==> config.mk <==
export PLATFORM = ihp-sg13g2
export DESIGN_NAME = match_window_counter
export DESIGN_NICKNAME = d
export VERILOG_FILES = /design/src/rtl/match_window_counter.sv
export SDC_FILE = /design/constraint.sdc
export NUM_CORES = 1
export LEC_CHECK = 0
export CORE_MARGIN = 20
export CORE_UTILIZATION = 24
export CTS_CLUSTER_DIAMETER = 80
export DETAILED_ROUTE_END_ITERATION = 10
export DONT_BUFFER_PORTS = 1
export SETUP_SLACK_MARGIN = 0.5
export SLEW_MARGIN = 20
export SYNTH_ARGS = -nofsm -noshare
export SYNTH_HDL_FRONTEND = slang
export SYNTH_SLANG_ARGS = --single-unit
==> constraint.sdc <==
create_clock -name clk -period 1.55 [get_ports clk]
set_input_delay 0.2325 -clock clk [delete_from_list [all_inputs] [get_ports clk]]
set_output_delay 0.2325 -clock clk [all_outputs]
set_load 0.01 [all_outputs]
==> src/rtl/match_window_counter.sv <==
// Counts rising edges of the detector match flag over programmable back-to-back
// windows, reporting the final count and a threshold alarm at each window end.
module match_window_counter #(
  parameter int CNT_W = 8,
  parameter int WIN_W = 16
) (
  input  logic             clk,
  input  logic             rst,
  input  logic             en,
  input  logic             y,
  input  logic [WIN_W-1:0] win_len,
  input  logic [CNT_W-1:0] thresh,
  output logic [CNT_W-1:0] live_count,
  output logic [CNT_W-1:0] count_out,
  output logic             count_valid,
  output logic             alarm,
  output logic             busy
);

  typedef enum logic [1:0] {IDLE, RUN, REPORT} state_t;

  localparam logic [CNT_W-1:0] CNT_MAX = '1;

  state_t           state, state_nxt;
  logic [WIN_W-1:0] timer, timer_nxt, win_eff;
  logic [CNT_W-1:0] live_nxt, live_inc, cnt_nxt;
  logic             cv_nxt, alarm_nxt, y_q, ev;

  assign ev       = y & ~y_q;
  assign win_eff  = (win_len == '0) ? WIN_W'(1) : win_len;
  // Saturating increment: sticks at all-ones instead of wrapping.
  assign live_inc = (ev && live_count != CNT_MAX) ? live_count + CNT_W'(1) : live_count;

  always_comb begin
    state_nxt = state;
    timer_nxt = timer;
    live_nxt  = live_count;
    cnt_nxt   = count_out;
    alarm_nxt = alarm;
    cv_nxt    = 1'b0;
    case (state)
      IDLE: begin
        live_nxt = '0;
        if (en) begin
          state_nxt = RUN;
          timer_nxt = win_eff;
        end
      end
      RUN: begin
        if (!en) begin
          state_nxt = IDLE;
          timer_nxt = '0;
          live_nxt  = '0;
        end else begin
          live_nxt  = live_inc;
          timer_nxt = timer - WIN_W'(1);
          if (timer == WIN_W'(1)) begin
            state_nxt = REPORT;
            cnt_nxt   = live_inc;
            alarm_nxt = (live_inc >= thresh);
            cv_nxt    = 1'b1;
          end
        end
      end
      REPORT: begin
        if (en) begin
          state_nxt = RUN;
          timer_nxt = win_eff;
          // An edge seen during the report cycle opens the next window's count.
          live_nxt  = CNT_W'(ev);
        end else begin
          state_nxt = IDLE;
          live_nxt  = '0;
        end
      end
      default: begin
        state_nxt = IDLE;
        timer_nxt = '0;
        live_nxt  = '0;
      end
    endcase
  end

  always_ff @(posedge clk) begin
    if (rst) begin
      state       <= IDLE;
      timer       <= '0;
      y_q         <= 1'b0;
      live_count  <= '0;
      count_out   <= '0;
      count_valid <= 1'b0;
      alarm       <= 1'b0;
      busy        <= 1'b0;
    end else begin
      state       <= state_nxt;
      timer       <= timer_nxt;
      y_q         <= y;
      live_count  <= live_nxt;
      count_out   <= cnt_nxt;
      count_valid <= cv_nxt;
      alarm       <= alarm_nxt;
      busy        <= (state_nxt != IDLE);
    end
  end

endmodule

==> ihp-sg13g2_excerpts/config.mk <==
# Some lines of ihp-sg13g2/config.mk
# The design's config.mk overrides what is set with ?=.
export DONT_USE_CELLS += \
sg13g2_lgcp_1 \
sg13g2_sighold \
sg13g2_slgcp_1 \
sg13g2_dfrbp_2
export IO_PLACER_V ?= Metal2
export IO_PLACER_H ?= Metal3
export CORE_MARGIN ?= 17.5
export PLACE_DENSITY ?= 0.65
export MIN_ROUTING_LAYER    ?= Metal2
export MAX_ROUTING_LAYER    ?= Metal5
==> ihp-sg13g2_excerpts/tech.lef <==
# Some lines of ihp-sg13g2/lef/sg13g2_tech.lef
LAYER Metal2
  TYPE ROUTING ;
  DIRECTION VERTICAL ;
  PITCH 0.48 ;
  WIDTH 0.20 ;
END Metal2
LAYER Metal3
  TYPE ROUTING ;
  DIRECTION HORIZONTAL ;
  PITCH 0.42 ;
  WIDTH 0.20 ;
END Metal3
LAYER Metal4
  TYPE ROUTING ;
  DIRECTION VERTICAL ;
  PITCH 0.48 ;
  WIDTH 0.20 ;
END Metal4
LAYER Metal5
  TYPE ROUTING ;
  DIRECTION HORIZONTAL ;
  PITCH 0.42 ;
  WIDTH 0.20 ;
END Metal5
# Some lines of ihp-sg13g2/lef/sg13g2_stdcell.lef
SITE CoreSite
  CLASS CORE ;
  SIZE 0.48 BY 3.78 ;
END CoreSite
==> ihp-sg13g2_excerpts/setRC.tcl <==
# Some lines of ihp-sg13g2/setRC.tcl
# kohm/um and pF/um, for estimates until the routed wires are extracted.
set_layer_rc -layer Metal2 -resistance 2.53519E-03 -capacitance 1.69121E-04
set_layer_rc -layer Metal3 -resistance 1.54329E-03 -capacitance 1.82832E-04
set_layer_rc -layer Metal4 -resistance 6.31424E-04 -capacitance 1.66454E-04
set_layer_rc -layer Metal5 -resistance 6.84051E-04 -capacitance 8.57431E-05
set_wire_rc -signal -resistance 2.07259E-03 -capacitance 1.73072E-04
set_wire_rc -clock -resistance 2.48603E-03 -capacitance 1.44812E-04
==> ihp-sg13g2_excerpts/cells.lib <==
/* Excerpt of the cell library that the flow read, with its values unchanged. It holds, for a
   selection of cell families, the type with the most total area after synthesis of the first run.
   Some cells of the worst setup path after synthesis of the first run are included. Delay tables
   are given for some arcs of that path, cut to the rows and columns near its slews and loads. Of an
   arc's conditions, only those that set its delay on the path are kept. Further tables are
   examples, with their first few index points only. Other cells, attributes and tables are omitted.
   */
/* ihp-sg13g2/lib/sg13g2_stdcell_typ_1p20V_25C.lib */
library (sg13g2_stdcell_typ_1p20V_25C) {
  delay_model : table_lookup;
  capacitive_load_unit (1,pf);
  leakage_power_unit : "1pW";
  time_unit : "1ns";
  voltage_unit : "1V";
  input_threshold_pct_fall : 50;
  input_threshold_pct_rise : 50;
  nom_temperature : 25;
  nom_voltage : 1.2;
  output_threshold_pct_fall : 50;
  output_threshold_pct_rise : 50;
  slew_lower_threshold_pct_fall : 20;
  slew_lower_threshold_pct_rise : 20;
  slew_upper_threshold_pct_fall : 80;
  slew_upper_threshold_pct_rise : 80;
  operating_conditions (sg13g2_stdcell_typ_1p20V_25C) {
    process : 1;
    temperature : 25;
    voltage : 1.2;
  }
  lu_table_template (TIMING_DELAY_7x7ds1) {
    variable_1 : input_net_transition;
    variable_2 : total_output_net_capacitance;
  }
  power_lut_template (passive_POWER_7x1ds1) {
    variable_1 : input_transition_time;
  }
  cell (sg13g2_a21oi_1) {
    area : 9.072;
    cell_leakage_power : 114.477;
    pin (Y) {
      direction : "output";
      function : "!((A1*A2)+B1)";
      max_capacitance : 0.3;
    }
    pin (A1) {
      direction : "input";
      capacitance : 0.00301392;
    }
    pin (A2) {
      direction : "input";
      capacitance : 0.00304949;
    }
    pin (B1) {
      direction : "input";
      capacitance : 0.00287829;
    }
  }
  cell (sg13g2_buf_4) {
    area : 14.5152;
    pin (X) {
      direction : "output";
      function : "A";
      max_capacitance : 1.2;
      timing () {
        related_pin : "A";
        timing_sense : positive_unate;
        timing_type : combinational;
        cell_fall (TIMING_DELAY_7x7ds1) {
          index_1 ("0.0186, 0.0966, 0.174");
          index_2 ("0.001, 0.0936, 0.156");
          values ( \
            "0.0624446, 0.126646, 0.162059", \
            "0.0998451, 0.165055, 0.200625", \
            "0.124525, 0.191821, 0.227359" \
          );
        }
      }
    }
    pin (A) {
      direction : "input";
      capacitance : 0.00370215;
    }
  }
  cell (sg13g2_dfrbpq_1) {
    area : 48.9888;
    cell_leakage_power : 510.516;
    pin (Q) {
      direction : "output";
      function : "IQ";
      max_capacitance : 0.3;
      timing () {
        related_pin : "CLK";
        timing_sense : non_unate;
        timing_type : rising_edge;
        cell_fall (TIMING_DELAY_7x7ds1) {
          index_1 ("0.0186, 0.0966");
          index_2 ("0.001, 0.0234, 0.039, 0.0648");
          values ( \
            "0.154285, 0.209118, 0.243731, 0.300859", \
            "0.191894, 0.246853, 0.281603, 0.338701" \
          );
        }
      }
    }
    pin (CLK) {
      direction : "input";
      capacitance : 0.00276968;
      internal_power () {
        rise_power (passive_POWER_7x1ds1) {
          index_1 ("0.0186, 0.0966");
          values ( \
            "0.0110468, 0.0106605" \
          );
        }
      }
    }
    pin (D) {
      direction : "input";
      capacitance : 0.00141962;
    }
    pin (RESET_B) {
      direction : "input";
      capacitance : 0.00508666;
    }
    ff (IQ,IQN) {
      clear : "RESET_B'";
      clocked_on : "CLK";
      next_state : "D";
    }
  }
  cell (sg13g2_inv_1) {
    area : 5.4432;
    cell_leakage_power : 63.0032;
    pin (Y) {
      direction : "output";
      function : "!(A)";
      max_capacitance : 0.3;
    }
    pin (A) {
      direction : "input";
      capacitance : 0.00286745;
    }
  }
  cell (sg13g2_mux2_1) {
    area : 18.144;
    pin (X) {
      direction : "output";
      function : "(!S*A0)+(S*A1)";
      max_capacitance : 0.3;
      timing () {
        related_pin : "S";
        timing_sense : negative_unate;
        timing_type : combinational;
        when : "(A0 * !A1)";
        cell_rise (TIMING_DELAY_7x7ds1) {
          index_1 ("0.0186, 0.0966");
          index_2 ("0.001, 0.0234");
          values ( \
            "0.115562, 0.184804", \
            "0.148863, 0.218209" \
          );
        }
      }
    }
    pin (A0) {
      direction : "input";
      capacitance : 0.00278055;
    }
    pin (A1) {
      direction : "input";
      capacitance : 0.00288461;
    }
    pin (S) {
      direction : "input";
      capacitance : 0.00505031;
    }
  }
  cell (sg13g2_nand3_1) {
    area : 9.072;
    pin (Y) {
      direction : "output";
      function : "!(A*B*C)";
      max_capacitance : 0.3;
      timing () {
        related_pin : "A";
        timing_sense : negative_unate;
        timing_type : combinational;
        cell_fall (TIMING_DELAY_7x7ds1) {
          index_1 ("0.0186, 0.0966");
          index_2 ("0.001, 0.0234, 0.039");
          values ( \
            "0.0439296, 0.180243, 0.273306", \
            "0.0694206, 0.217081, 0.310674" \
          );
        }
      }
    }
    pin (A) {
      direction : "input";
      capacitance : 0.00287977;
    }
    pin (B) {
      direction : "input";
      capacitance : 0.00300949;
    }
    pin (C) {
      direction : "input";
      capacitance : 0.00297917;
    }
  }
  cell (sg13g2_nor2_1) {
    area : 7.2576;
    cell_leakage_power : 82.9235;
    pin (Y) {
      direction : "output";
      function : "!(A+B)";
      max_capacitance : 0.3;
    }
    pin (A) {
      direction : "input";
      capacitance : 0.00304068;
    }
    pin (B) {
      direction : "input";
      capacitance : 0.00291906;
    }
  }
  cell (sg13g2_nor3_1) {
    area : 9.072;
    pin (Y) {
      direction : "output";
      function : "!(A+B+C)";
      max_capacitance : 0.3;
      timing () {
        related_pin : "A";
        timing_sense : negative_unate;
        timing_type : combinational;
        cell_rise (TIMING_DELAY_7x7ds1) {
          index_1 ("0.0186, 0.0966");
          index_2 ("0.001, 0.0234, 0.039");
          values ( \
            "0.0767666, 0.275602, 0.412142", \
            "0.10234, 0.302984, 0.439952" \
          );
        }
      }
    }
    pin (A) {
      direction : "input";
      capacitance : 0.00301098;
    }
    pin (B) {
      direction : "input";
      capacitance : 0.00302226;
    }
    pin (C) {
      direction : "input";
      capacitance : 0.00289876;
    }
  }
  cell (sg13g2_o21ai_1) {
    area : 9.072;
    cell_leakage_power : 126.64;
    pin (Y) {
      direction : "output";
      function : "!((A1+A2)*B1)";
      max_capacitance : 0.3;
    }
    pin (A1) {
      direction : "input";
      capacitance : 0.00337155;
    }
    pin (A2) {
      direction : "input";
      capacitance : 0.0033406;
    }
    pin (B1) {
      direction : "input";
      capacitance : 0.00320963;
    }
  }
  cell (sg13g2_or4_1) {
    area : 14.5152;
    pin (X) {
      direction : "output";
      function : "(A+B+C+D)";
      max_capacitance : 0.3;
      timing () {
        related_pin : "C";
        timing_sense : positive_unate;
        timing_type : combinational;
        cell_fall (TIMING_DELAY_7x7ds1) {
          index_1 ("0.0186, 0.0966, 0.174");
          index_2 ("0.001, 0.0234");
          values ( \
            "0.166238, 0.252877", \
            "0.191865, 0.279143", \
            "0.213231, 0.301363" \
          );
        }
      }
    }
    pin (A) {
      direction : "input";
      capacitance : 0.00258785;
    }
    pin (B) {
      direction : "input";
      capacitance : 0.00249715;
    }
    pin (C) {
      direction : "input";
      capacitance : 0.00246439;
    }
    pin (D) {
      direction : "input";
      capacitance : 0.00238229;
    }
  }
}
* Yosys cells after proc, flatten, opt, wreduce, memory -nomap -nowiden
Cells that the tools add are included.
** Storage, ports and cells
- Bits in registers :: 38
** Operators by class
- Add/subtract/negate cells :: 2
- Reduce and logical (&&, ||, !) cells :: 7
- Multiplexer cells :: 14
- Magnitude comparators :: 1
- Eq/ne operators :: 5
- Bitwise operators :: 4
** Operator list (count)
- $mux W16 :: 3
- $pmux W16 S2 :: 1
- $eq A16 B1 Y1 const B :: 1
- $logic_not A16 Y1 :: 1
- $mux W8 :: 2
- $pmux W8 S2 :: 1
- $sub A16 B1 Y16 const B :: 1
- $add A8 B1 Y8 const B :: 1
- $ge A8 B8 Y1 :: 1
- $ne A8 B8 Y1 const B :: 1
- $mux W2 :: 3
- $pmux W2 S3 :: 1
- $mux W1 :: 3
- $not A1 Y1 :: 3
- $reduce_and A3 Y1 :: 1
- $reduce_or A3 Y1 :: 1
- $eq A2 B1 Y1 const B :: 1
- $eq A2 B2 Y1 const B :: 1
- $logic_not A2 Y1 :: 1
- $ne A2 B1 Y1 const B :: 1
- $reduce_bool A2 Y1 :: 1
- $reduce_or A2 Y1 :: 1
- $and A1 B1 Y1 :: 1
- $logic_and A1 B1 Y1 :: 1

* Longest topological paths before layout
Gate-level depths: netlist of the first run.
- Depth after elaboration :: 6
- Mapped depth :: 9
- Depth with buffers taken out :: 6

* Worst setup path before layout of the first run
Ideal clock, no wire load.
- Path type :: flip-flop to flip-flop
- Start :: register timer[11]
- End :: register alarm
- Setup time :: 125 ps
- Setup slack :: 363 ps
- Stages on the path, launching flop included :: 8
- Data arrival time :: 1062 ps
- Buffers on the path :: 2
- Required time :: 1425 ps
- Cells stage by stage :: dfrbpq_1 -> nor3_1 -> nand4_1 -> or4_1 -> buf_4 -> buf_8 -> mux2_1 -> nand3_1
** On the way
- Cells in the longest elaborated chain, start to end :: 2
** Ends and longest elaborated chain
- from (decl) :: line 25 : logic [WIN_W-1:0] timer, timer_nxt, win_eff;
- from (signal assigned) :: line 96 : timer <= timer_nxt;
- $eq A16 B1 Y1 :: line 57 : if (timer == WIN_W'(1)) begin
- $reduce_and A3 Y1 (no source line)
- to (signal assigned) :: line 101 : alarm <= alarm_nxt;
- to (decl) :: line 16 : output logic alarm,
Every way passes these cells.
A chain may end at the register's enable or synchronous reset.

* Worst setup path in the final report of the first run
- Start :: register timer[1]
- End :: register timer[14]
** On the way
- Cells in the longest elaborated chain, start to end :: 3
** Ends and longest elaborated chain
- $sub A16 B1 Y16 :: line 56 : timer_nxt = timer - WIN_W'(1);
- $mux W16 :: line 50 : if (!en) begin
- $pmux W16 S2 :: line 41 : case (state)
Every way passes these cells.

* Use of the excerpt's cells after synthesis of the first run
** Instances and area
- dfrbpq_1 :: count 38, total area 1861.6 um2
- o21ai_1 :: count 34, total area 308.4 um2
- a21oi_1 :: count 32, total area 290.3 um2
- nor2_1 :: count 28, total area 203.2 um2
- inv_1 :: count 27, total area 147.0 um2
- mux2_1 :: count 7, total area 127.0 um2
- nor3_1 :: count 10, total area 90.7 um2
- or4_1 :: count 5, total area 72.6 um2
- nand3_1 :: count 3, total area 27.2 um2
- buf_4 :: count 1, total area 14.5 um2
- types not in the excerpt (23) :: count 129, total area 1335.0 um2
- total :: count 314, total area 4477.5 um2

* Slew, load and delay along the worst setup path after synthesis of the first run
Ideal clock, no wire load.
** Start of the path
- Path type :: flip-flop to flip-flop
- Clock arrival at the launching flip-flop :: 0.0000 ns
** Arc by arc
- dfrbpq_1 :: pins CLK -> Q, edges rise -> fall, input slew 0.0000 ns, load 0.0238 pF, cell delay 0.2011 ns, output arrival 0.2011 ns
- nor3_1 :: pins A -> Y, edges fall -> rise, input slew 0.0800 ns, load 0.0060 pF, cell delay 0.1419 ns, output arrival 0.3430 ns
- nand4_1 :: pins B -> Y, edges rise -> fall, input slew 0.1182 ns, load 0.0076 pF, cell delay 0.1579 ns, output arrival 0.5009 ns
- or4_1 :: pins C -> X, edges fall -> fall, input slew 0.1286 ns, load 0.0036 pF, cell delay 0.2107 ns, output arrival 0.7116 ns
- buf_4 :: pins A -> X, edges fall -> fall, input slew 0.0446 ns, load 0.0260 pF, cell delay 0.0923 ns, output arrival 0.8039 ns
- buf_8 :: pins A -> X, edges fall -> fall, input slew 0.0353 ns, load 0.0318 pF, cell delay 0.0819 ns, output arrival 0.8858 ns
- mux2_1 :: pins S -> X, edges fall -> rise, input slew 0.0280 ns, load 0.0029 pF, cell delay 0.1255 ns, output arrival 1.0113 ns
- nand3_1 :: pins A -> Y, edges rise -> fall, input slew 0.0324 ns, load 0.0014 pF, cell delay 0.0511 ns, output arrival 1.0624 ns
** At the end point
- Data arrival time :: 1.0624 ns
- Required time :: 1.4251 ns
- Setup slack :: 0.3628 ns

==> results of run 1 <==
-- routing by layer --
layer	share of wire (%)	vias to the layer above
Metal1	-	1291
Metal2	55	1149
Metal3	41	92
Metal4	4.5	0
Metal5	0	-
-- power groups by stage --
| stage | Combinational, mW | Sequential [mW] | Clock, mW |
|---|---|---|---|
| 2_1_floorplan | 0.159 | 1.40 | 0 |
| 3_3_place_gp | 0.179 | 1.41 | 0 |
| 3_5_place_dp | 0.184 | 1.41 | 0 |
| 4_1_cts | 0.225 | 1.39 | 0.508 |
| 5_1_grt | 0.290 | 1.39 | 0.548 |
| 6_report | 0.266 | 1.39 | 0.488 |
-- cell families (layout without fill, tap and decap cells) --
logic type,after synthesis,count (layout)
AO/OA/AOI/OAI,90,90
buffers and inverters,40,101
flip-flops,38,38
multiplexers,7,7
other,1,38
AND/OR/NAND/NOR,138,138
-- placed cells by master, fill, tap and decap left out, drive strengths merged --
| cell type | count |
|---|---|
| o21ai | 34 |
| nor2b | 20 |
| nand3 | 3 |
| tiehi | 38 |
| a21oi | 32 |
| a22oi | 11 |
| dfrbpq | 38 |
| inv | 29 |
| mux2 | 7 |
| nand3b | 2 |
| nor4 | 8 |
| or2 | 4 |
| nand2 | 22 |
| nor3 | 12 |
| or3 | 2 |
| nand4 | 8 |
| and4 | 3 |
| buf | 72 |
| a221oi | 6 |
| nor2 | 29 |
| and3 | 1 |
| nand2b | 11 |
| or4 | 5 |
| a21o | 7 |
| and2 | 8 |
-- worst max path at each step --
stage	start	endpoint	slack [ps]	depth (start not counted)
3_5_place_dp	live_count[0]$_SDFF_PP0_	alarm$_SDFFE_PP0P_	200	6
5_1_grt	timer[1]$_SDFFE_PP0P_	timer[14]$_SDFFE_PP0P_	180	6
6_report	timer[1]$_SDFFE_PP0P_	timer[14]$_SDFFE_PP0P_	280	6
4_1_cts	timer[0]$_SDFFE_PP0P_	alarm$_SDFFE_PP0P_	300	7
2_1_floorplan	y	alarm$_SDFFE_PP0P_	410	6
3_3_place_gp	live_count[2]$_SDFF_PP0_	count_out[0]$_SDFFE_PP0P_	210	7
-- stage by stage --
stage	worst slack, ps	instances
floorplan	413	351
global placement	213	349
detailed placement	200	349
CTS	304	391
global route	177	412
finish	282	412
-- state kept, by name (all words and copies together), names as in the netlist --
register     count
timer           16
count_out        8
live_count       8
state            2
alarm            1
busy             1
count_valid      1
y_q              1
-- cell type report --
cell class	instances	area share (%)
Multi-Input combinational cell	235	44.9
Sequential cell	38	34.1
Timing Repair Buffer	58	10.1
Tie cell	38	4.99
Clock buffer	14	3.02
Inverter	27	2.66
Clock inverter	2	0.197
-- synth_stat cells (2+ instances only) --
master	count	area [um2]
nand2_1	20	145
buf_8	2	47.2
nand2_2	2	21.8
nand3_1	3	27.2
nand2b_1	11	99.8
or2_1	4	36.3
nor3_1	10	90.7
buf_1	9	65.3
or3_1	2	25.4
a21oi_1	32	290
mux2_1	7	127
a221oi_1	6	87.1
nor2_1	28	203
dfrbpq_1	38	1860
nor4_2	2	43.5
nor3_2	2	32.7
o21ai_1	34	308
and2_1	8	72.6
a21o_1	7	88.9
inv_1	27	147
nand3b_1	2	25.4
nor2b_1	18	163
nand4_1	8	87.1
nor4_1	6	65.3
a22oi_1	11	119
and4_1	3	43.5
nor2b_2	2	25.4
or4_1	5	72.6
-- repair_timing --
item                                   4_1_cts  5_1_grt
setup buffers                               26       21
endpoints found under the hold margin        0        0
hold buffers                                 0        0
setup endpoints to repair                   29       34
gates resized for setup                     33       23
pin swaps                                   12       16
==> flow_summary_export.csv, run 1 <==
group,metric,value,unit
worst_setup_path,cp-end-kind,"register",
global_routing,grt_pass1_vias,2333,
global_routing,top_usage_layer,"Metal2",
clock_tree,clkLatencyLatePin,230,ps
run,max_cap_viol_count,0,
timing,drv_fanout,0,
worst_setup_path,critPathKind,"register to register",
drt,first_iter_violations,131,
worst_setup_path,critPathBufInv,0,
timing,rsz0062_at_grt,"true",
yosys,synth_comb_area_leader,"simple AND/OR/NAND/NOR gates",
drt,drc,0,
drt,dr.pass1.iters,4,
timing,hold_slack,53.9,ps
yosys,synth.avg_cell_area,14.3,um2
finish,design_area,0.00553,mm2
worst_setup_path,rrSetupSlack,280,ps
pwr,p_seq_share,64.9,%
placed_design,gp_congestion,0.485,
clock_tree,clkTransAtPathRegs,50,ps
timing,post-route-period-util,81.8,%
drt,antenna_left,0,
placed_design,hpwl,7770,um
global_routing,grt.metal4_usage,0,%
finish,regArea,0.00189,mm2
hold_path,min_path_cells,1,
timing,finalCriticalPeriod,1270,ps
floorplan,start_util,24.8,%
yosys,synth_simple_gate_area_share,29.1,%
floorplan,nWellTaps,0,
pwr,p_sw_share,18.9,%
worst_setup_path,cp.required,1640,ps
global_routing,gr-usage-all-layers,4.51,%
pwr,clkPwrFrac,22.7,%
timing,slew_headroom,87.5,%
placed_design,place_area,0.00472,mm2
floorplan,dieWidth,177,um
finish,nets,435,
finish,antennaDiodeCount,0,
hold_path,holdPathEnd,"count_out[6]$_SDFFE_PP0P_",
pwr,p_sw,0.406,mW
outcome,status,"finished, final reports clean",
finish,fillerInstances,1232,
hold_path,hp-start,"rst",
floorplan,core_area,0.0180,mm2
worst_setup_path,arrival,1360,ps
drt,dr_wl_metal4,481,um
clock_tree,clockBufferDepth,2,
timing,fin_tns_setup,0,ps
finish,layout-drive-gt1-share,19.7,%
yosys,ys_ff_latch,38,
worst_setup_path,r2r-end,"timer[14]$_SDFFE_PP0P_",
drt,wl,10700,um
floorplan,die_h,177,um
global_routing,grt_pass1_wl,15800,um
pwr,pwr-share-comb,12.4,%
yosys,synth-compound-area-share,20.0,%
placed_design,io_buffers,0,
clock_tree,htree_num_levels,3,
worst_setup_path,start_kind,"register",
timing,skew,6.18,ps
worst_setup_path,cp_slowest_stage_delay,230,ps
global_routing,grt_max_degree,22,
worst_setup_path,worstPathMaxFanout,4,
yosys,syn_area,0.00448,mm2
pwr,intPower,1.74,mW
timing,setup-violations-final,0,
clock_tree,clock-root-buffer,"buf_4",
timing,hold_viol,0,
global_routing,use_metal3,6.48,%
yosys,yosysUniqueCellTypes,33,
finish,multi_input_area,0.00248,mm2
global_routing,grt_antenna_before_repair,0,
worst_setup_path,crit_path_top_delay_cell,"dfrbpq_1",
finish,syn2layout_area_growth,23.5,%
finish,fin_util,30.7,%
yosys,yosys_warnings,1,
worst_setup_path,critPathTopFamily,"simple AND/OR/NAND/NOR gates",
yosys,synth_cells,314,
drt,vias,2532,
clock_tree,cts.sinks,38,
floorplan,io-pin-count,47,
pwr,p_leak,797,nW
floorplan,fp-row-count,35,
yosys,ys.flop_type,"dfrbpq_1",
timing,slew_viol_final,0,
yosys,ys_seq_area_share,41.6,%
clock_tree,cts-buffers-inserted,9,
drt,routedWlPerCell,25.9,um
global_routing,grt-ovfl-total,0,
drt,via_per_inst,6.15,
drt,metal3WireLength,4330,um
yosys,muxShareOfSynthArea,2.84,%
hold_path,hold_path_class,"input pin to register",
clock_tree,cts_tree,"built",
worst_setup_path,reg2reg_depth,6,
yosys,synth-xor-area-share,0,%
worst_setup_path,r2r-start,"timer[1]$_SDFFE_PP0P_",
pwr,total_power,2.15,mW
pwr,peakVddDrop,2.42,mV
drt,wl_metal2,5860,um
global_routing,metal2_usage,12.3,%
floorplan,dieArea,0.0312,mm2
timing,tightest_slew,313,ps
pwr,p_per_area,388,mW/mm2
timing,max_freq,0.789,GHz
worst_setup_path,cp_cell_sequence,"nor2_2 -> nand4_1 -> nand2b_2 -> nor4_2 -> o21ai_1 -> a221oi_1",
Power figures use the tool's default switching activity.
==> run 2, diff against run 1 <==
==> constraint.sdc (replaced) <==
create_clock -name clk -period 1.15 [get_ports clk]
set_input_delay 0.1725 -clock clk [delete_from_list [all_inputs] [get_ports clk]]
set_output_delay 0.1725 -clock clk [all_outputs]
set_load 0.01 [all_outputs]
==> run 2 against run 1 <==
Effect of this change:
- the run now ends with max-fanout violations, negative setup slack unresolved
- global-route usage increased by 0.29 points
- register-to-register slack got worse by 330 ps
- combinational power up 60%
- non-clock buffer count rose by 41
- setup slack lost 330 ps
- critical path depth grew 1
- first-iteration DRC count up 37%
- via count is 6.3% higher
- clock skew is 1.2 ps higher
==> flow_summary_export.csv, run 2 (synthesized netlist as in run 1, its figures left out) <==
group,metric,value,unit
timing,slew_headroom,89.9,%
finish,layout-drive-gt1-share,26.7,%
drt,first_iter_violations,179,
timing,skew,7.42,ps
floorplan,core_area,0.0180,mm2
drt,drc,0,
global_routing,grt-ovfl-total,0,
finish,fin_util,34.4,%
floorplan,dieArea,0.0312,mm2
global_routing,grt_antenna_before_repair,0,
clock_tree,clkTransAtPathRegs,40,ps
timing,worst_slack,-46.6,ps
clock_tree,cts.sinks,38,
pwr,peakVddDrop,7.61,mV
timing,setup-violations-final,8,
floorplan,nWellTaps,0,
floorplan,io-pin-count,47,
global_routing,grt_pass1_vias,2520,
run,max_cap_viol_count,0,
timing,finalCriticalPeriod,1200,ps
floorplan,fp-row-count,35,
worst_setup_path,crit_path_top_delay_cell,"dfrbpq_2",
worst_setup_path,cp-end-kind,"register",
worst_setup_path,cp.required,1260,ps
drt,dr.pass1.iters,4,
drt,wl,11300,um
drt,via_per_inst,5.94,
pwr,p_leak,776,nW
drt,vias,2691,
pwr,total_power,2.96,mW
clock_tree,clkLatencyLatePin,230,ps
worst_setup_path,cp_slowest_stage_delay,210,ps
placed_design,dp_slack,-110,ps
timing,tightest_slew,253,ps
global_routing,grt_pass1_wl,16800,um
global_routing,gr-usage-all-layers,4.79,%
clock_tree,cts-buffers-inserted,9,
finish,final_cell_mix,"buf_1, tiehi, o21ai_1",
finish,fillerInstances,1175,
timing,fin_tns_setup,-169,ps
worst_setup_path,cpMostUsedCell,"nand4_1",
timing,hold_viol,0,
outcome,status,"complete, but fails checks",
clock_tree,clockBufferDepth,2,
clock_tree,clock-root-buffer,"buf_4",
timing,max_freq,0.836,GHz
finish,largest_reg_flops,16,
finish,largest-register,"timer",
outcome,violations,"max-fanout violations, negative setup slack",
timing,post-route-period-util,104,%
floorplan,dieWidth,177,um
worst_setup_path,critPathKind,"register to register",
worst_setup_path,start_kind,"register",
finish,syn2layout_area_growth,38.7,%
global_routing,grt_max_degree,21,
clock_tree,htree_num_levels,3,
worst_setup_path,cp_cell_sequence,"nand4_1 -> nor3_2 -> buf_2 -> or2_1 -> nand4_1 -> mux2_1 -> nand3_1",
worst_setup_path,worstPathMaxFanout,4,
drt,antenna_left,0,
floorplan,start_util,24.8,%
timing,slew_viol_final,0,
finish,antennaDiodeCount,0,
finish,layout_commonest_cell,"buf_1",
placed_design,gp_congestion,0.487,
drt,routedWlPerCell,24.9,um
hold_path,hold_path_class,"input pin to register",
pwr,p_per_area,476,mW/mm2
floorplan,die_h,177,um
finish,reg.largest.list,"timer (16), count_out (8), live_count (8)",
placed_design,io_buffers,0,
timing,drv_fanout,1,
finish,nets,476,
placed_design,hpwl,8110,um
worst_setup_path,arrival,1310,ps
clock_tree,cts_tree,"built",
timing,rsz0062_at_grt,"true",
==> run 2: stage by stage <==
step                      cell area (um2)  hold slack (ps)  cells
after floorplan                      4850              263    351
after global placement               5130              236    401
after detailed placement             5130              239    401
after CTS                            6030             4.36    441
after global routing                 6210             9.69    453
final                                6210             35.0    453
==> run 2: repair_timing <==
action                     4_1_cts  5_1_grt
hold endpoints to repair         7       10
gates resized for setup         87       24
pin swaps                       35       13
setup buffers                   21       10
hold buffers                     3        2
setup endpoints to repair       44       56
==> run 2: final cells by class <==
cell class,count,area (um2),share of cell area [%]
Clock buffer,14,167,2.69
Clock inverter,2,10.9,0.175
Inverter,27,149,2.40
Multi-Input combinational cell,235,2510,40.4
Sequential cell,38,1910,30.7
Tie cell,38,276,4.44
Timing Repair Buffer,99,1190,19.2
==> run 2: worst paths after layout <==
kind	start	to	slack, ps	cells after the start
setup / recovery	live_count[5]$_SDFF_PP0_	alarm$_SDFFE_PP0P_	-50	7
hold / removal	y	y_q$_SDFF_PP0_	40	1
setup reg to reg	live_count[5]$_SDFF_PP0_	alarm$_SDFFE_PP0P_	-50	7
hold reg to reg	count_out[1]$_SDFFE_PP0P_	count_out[1]$_SDFFE_PP0P_	330	2
==> run 2: routing by layer <==
layer	wire, um	global-route usage [%]
Metal3	4590	6.61
Metal5	0	0
Metal2	6260	13.4
Metal4	455	0
==> run 2: worst max-delay path: cells and delay by family (launching register included) <==
kind	cells	cell delay (ps)
buffers and inverters	1	130
flip-flops	1	210
AND/OR/NAND/NOR	5	580
multiplexers	1	140
==> run 2: power by group <==
group          internal (mW)  switching [mW]
clock                  0.341           0.322
sequential              1.85          0.0186
combinational          0.193           0.233
==> run 3, diff against run 2 <==
--- a/config.mk
+++ b/config.mk
@@ -7,6 +7,7 @@
 export LEC_CHECK = 0
 export CORE_MARGIN = 20
 export CORE_UTILIZATION = 24
+export CTS_BUF_LIST = sg13g2_buf_16
 export CTS_CLUSTER_DIAMETER = 80
 export DETAILED_ROUTE_END_ITERATION = 10
 export DONT_BUFFER_PORTS = 1
==> run 3 against run 2 <==
Effect of this change:
- the flow finishes with violations (negative setup slack)
- routed wire length down 1.1%
- die area unchanged
- clock power up 140%
- first-iteration DRC count down 19%
- flip-flop and latch count unchanged
- cell area up 2.7%
- sequential power about the same
- core utilization up 0.94 points
- combinational power down 4.7%
- sequential share of layout area down 1.1 points
- global-route usage about the same
- hold slack better by 32 ps
- critical path type unchanged
==> flow_summary_export.csv, run 3 (synthesized netlist as in run 1, its figures left out) <==
group,metric,value,unit
clock_tree,cts-buffers-inserted,9,
global_routing,grt_pass1_wl,16800,um
placed_design,dp_slack,-110,ps
placed_design,place_area,0.00513,mm2
pwr,p_leak,775,nW
drt,routedWlPerCell,24.9,um
finish,layout-drive-gt1-share,23.8,%
clock_tree,clkTransAtPathRegs,20,ps
timing,rsz0062_at_grt,"true",
worst_setup_path,cp-end-kind,"register",
outcome,status,"complete, but fails checks",
finish,stdcell_count,449,
timing,slew_headroom,90.9,%
floorplan,nWellTaps,0,
clock_tree,cts.sinks,38,
drt,via_per_inst,5.98,
finish,largest-register,"timer",
global_routing,grt-ovfl-total,0,
drt,drc,0,
floorplan,dieArea,0.0312,mm2
floorplan,start_util,24.8,%
timing,post-route-period-util,106,%
floorplan,io-pin-count,47,
drt,dr.pass1.iters,4,
pwr,p_per_area,609,mW/mm2
global_routing,gr-usage-all-layers,4.75,%
drt,first_iter_violations,145,
finish,syn2layout_area_growth,42.5,%
hold_path,hold_path_class,"input pin to register",
worst_setup_path,start_kind,"register",
floorplan,die_h,177,um
global_routing,grt_pass1_vias,2510,
clock_tree,clockBufferDepth,2,
run,max_cap_viol_count,0,
finish,nets,472,
timing,skew,3.70,ps
drt,vias,2683,
placed_design,hpwl,8110,um
global_routing,grt_antenna_before_repair,0,
finish,fin_util,35.4,%
timing,slew_viol_final,0,
clock_tree,postCtsHoldBufs,0,
finish,reg.largest.list,"timer (16), count_out (8), live_count (8)",
finish,largest_reg_flops,16,
drt,antenna_left,0,
worst_setup_path,arrival,1260,ps
clock_tree,cts_tree,"built",
placed_design,io_buffers,0,
drt,wl,11200,um
clock_tree,htree_num_levels,3,
worst_setup_path,critPathKind,"register to register",
floorplan,dieWidth,177,um
pwr,peakVddDrop,4.46,mV
finish,design_area,0.00638,mm2
placed_design,placed_cells,401,
worst_setup_path,worstPathMaxFanout,5,
finish,final_cell_mix,"buf_1, tiehi, o21ai_1",
worst_setup_path,cp.required,1190,ps
floorplan,core_area,0.0180,mm2
clock_tree,clock-root-buffer,"buf_16",
timing,setup-violations-final,8,
placed_design,gp_congestion,0.487,
finish,antennaDiodeCount,0,
timing,max_freq,0.823,GHz
finish,layout_commonest_cell,"buf_1",
timing,drv_fanout,0,
drt,wl_metal2,6200,um
drt,dr_wl_metal4,473,um
global_routing,grt_max_degree,22,
timing,hold_viol,0,
timing,finalCriticalPeriod,1210,ps
outcome,violations,"negative setup slack",
timing,tightest_slew,229,ps
timing,worst_slack,-64.5,ps
clock_tree,clkLatencyLatePin,160,ps
drt,metal3WireLength,4500,um
pwr,total_power,3.88,mW
floorplan,fp-row-count,35,
-- run 3: cell types whose count changed in the layout (fill, tap and decap cells not counted), moves of 2 or more --
cell and delta:
dfrbpq_1 +11, dfrbpq_2 -11, buf_16 +10, buf_4 -9, dlygate4sd3_1 -5, inv_1 +5
buf_1 -3, buf_8 -2, nor2_1 +2, nor2_2 -2
-- run 3: layout make-up --
| cell class | instances | area (um2) |
|---|---|---|
| fill | 1146 | 11700 |
| multi-input combinational | 235 | 2500 |
| sequential | 38 | 1890 |
| timing repair buffer | 95 | 1120 |
| clock buffer | 9 | 408 |
| tie | 38 | 276 |
| inverter | 27 | 149 |
| clock inverter | 7 | 38.1 |
-- run 3: path summary, 6_finish.rpt --
check	from	end	slack, ps	depth (start not counted)
setup reg to reg	live_count[3]$_SDFF_PP0_	alarm$_SDFFE_PP0P_	-60	8
hold reg to reg	count_out[7]$_SDFFE_PP0P_	count_out[7]$_SDFFE_PP0P_	330	2
setup / recovery	live_count[3]$_SDFF_PP0_	alarm$_SDFFE_PP0P_	-60	8
hold / removal	rst	count_out[1]$_SDFFE_PP0P_	70	1
-- run 3: critical path, stage by stage, from the launching register on --
cell      delay (ps)
dfrbpq_2         190
buf_1             70
and4_1           180
nand2_2          120
buf_1            100
nand4_1           60
a22oi_1          100
or4_1            220
nand3_1           40
-- run 3: what timing repair did --
action,4_1_cts,5_1_grt
gates resized for setup,80,15
pin swaps,31,13
setup buffers,21,11
setup endpoints to repair,43,44
-- run 3: power breakdown --
group	switching, mW	internal, mW
combinational	0.222	0.183
sequential	0.0184	1.85
clock	0.452	1.15
total	0.692	3.19
-- run 3: layer usage --
metal   vias to the layer above  global-route usage [%]  part of all wire, %
Metal1                     1370                       -                    -
Metal2                     1218                    13.3                   55
Metal3                       95                    6.59                   40
Metal4                        0                       0                  4.2
Metal5                        -                       0                    0
-- run 3: per-stage QoR --
step / hold slack [ps] / TNS [ps]
5_1_grt: 63.9 / -1120
3_3_place_gp: 236 / -223
3_5_place_dp: 239 / -252
2_1_floorplan: 263 / 0
6_report: 67.1 / -172
4_1_cts: 62.5 / -168
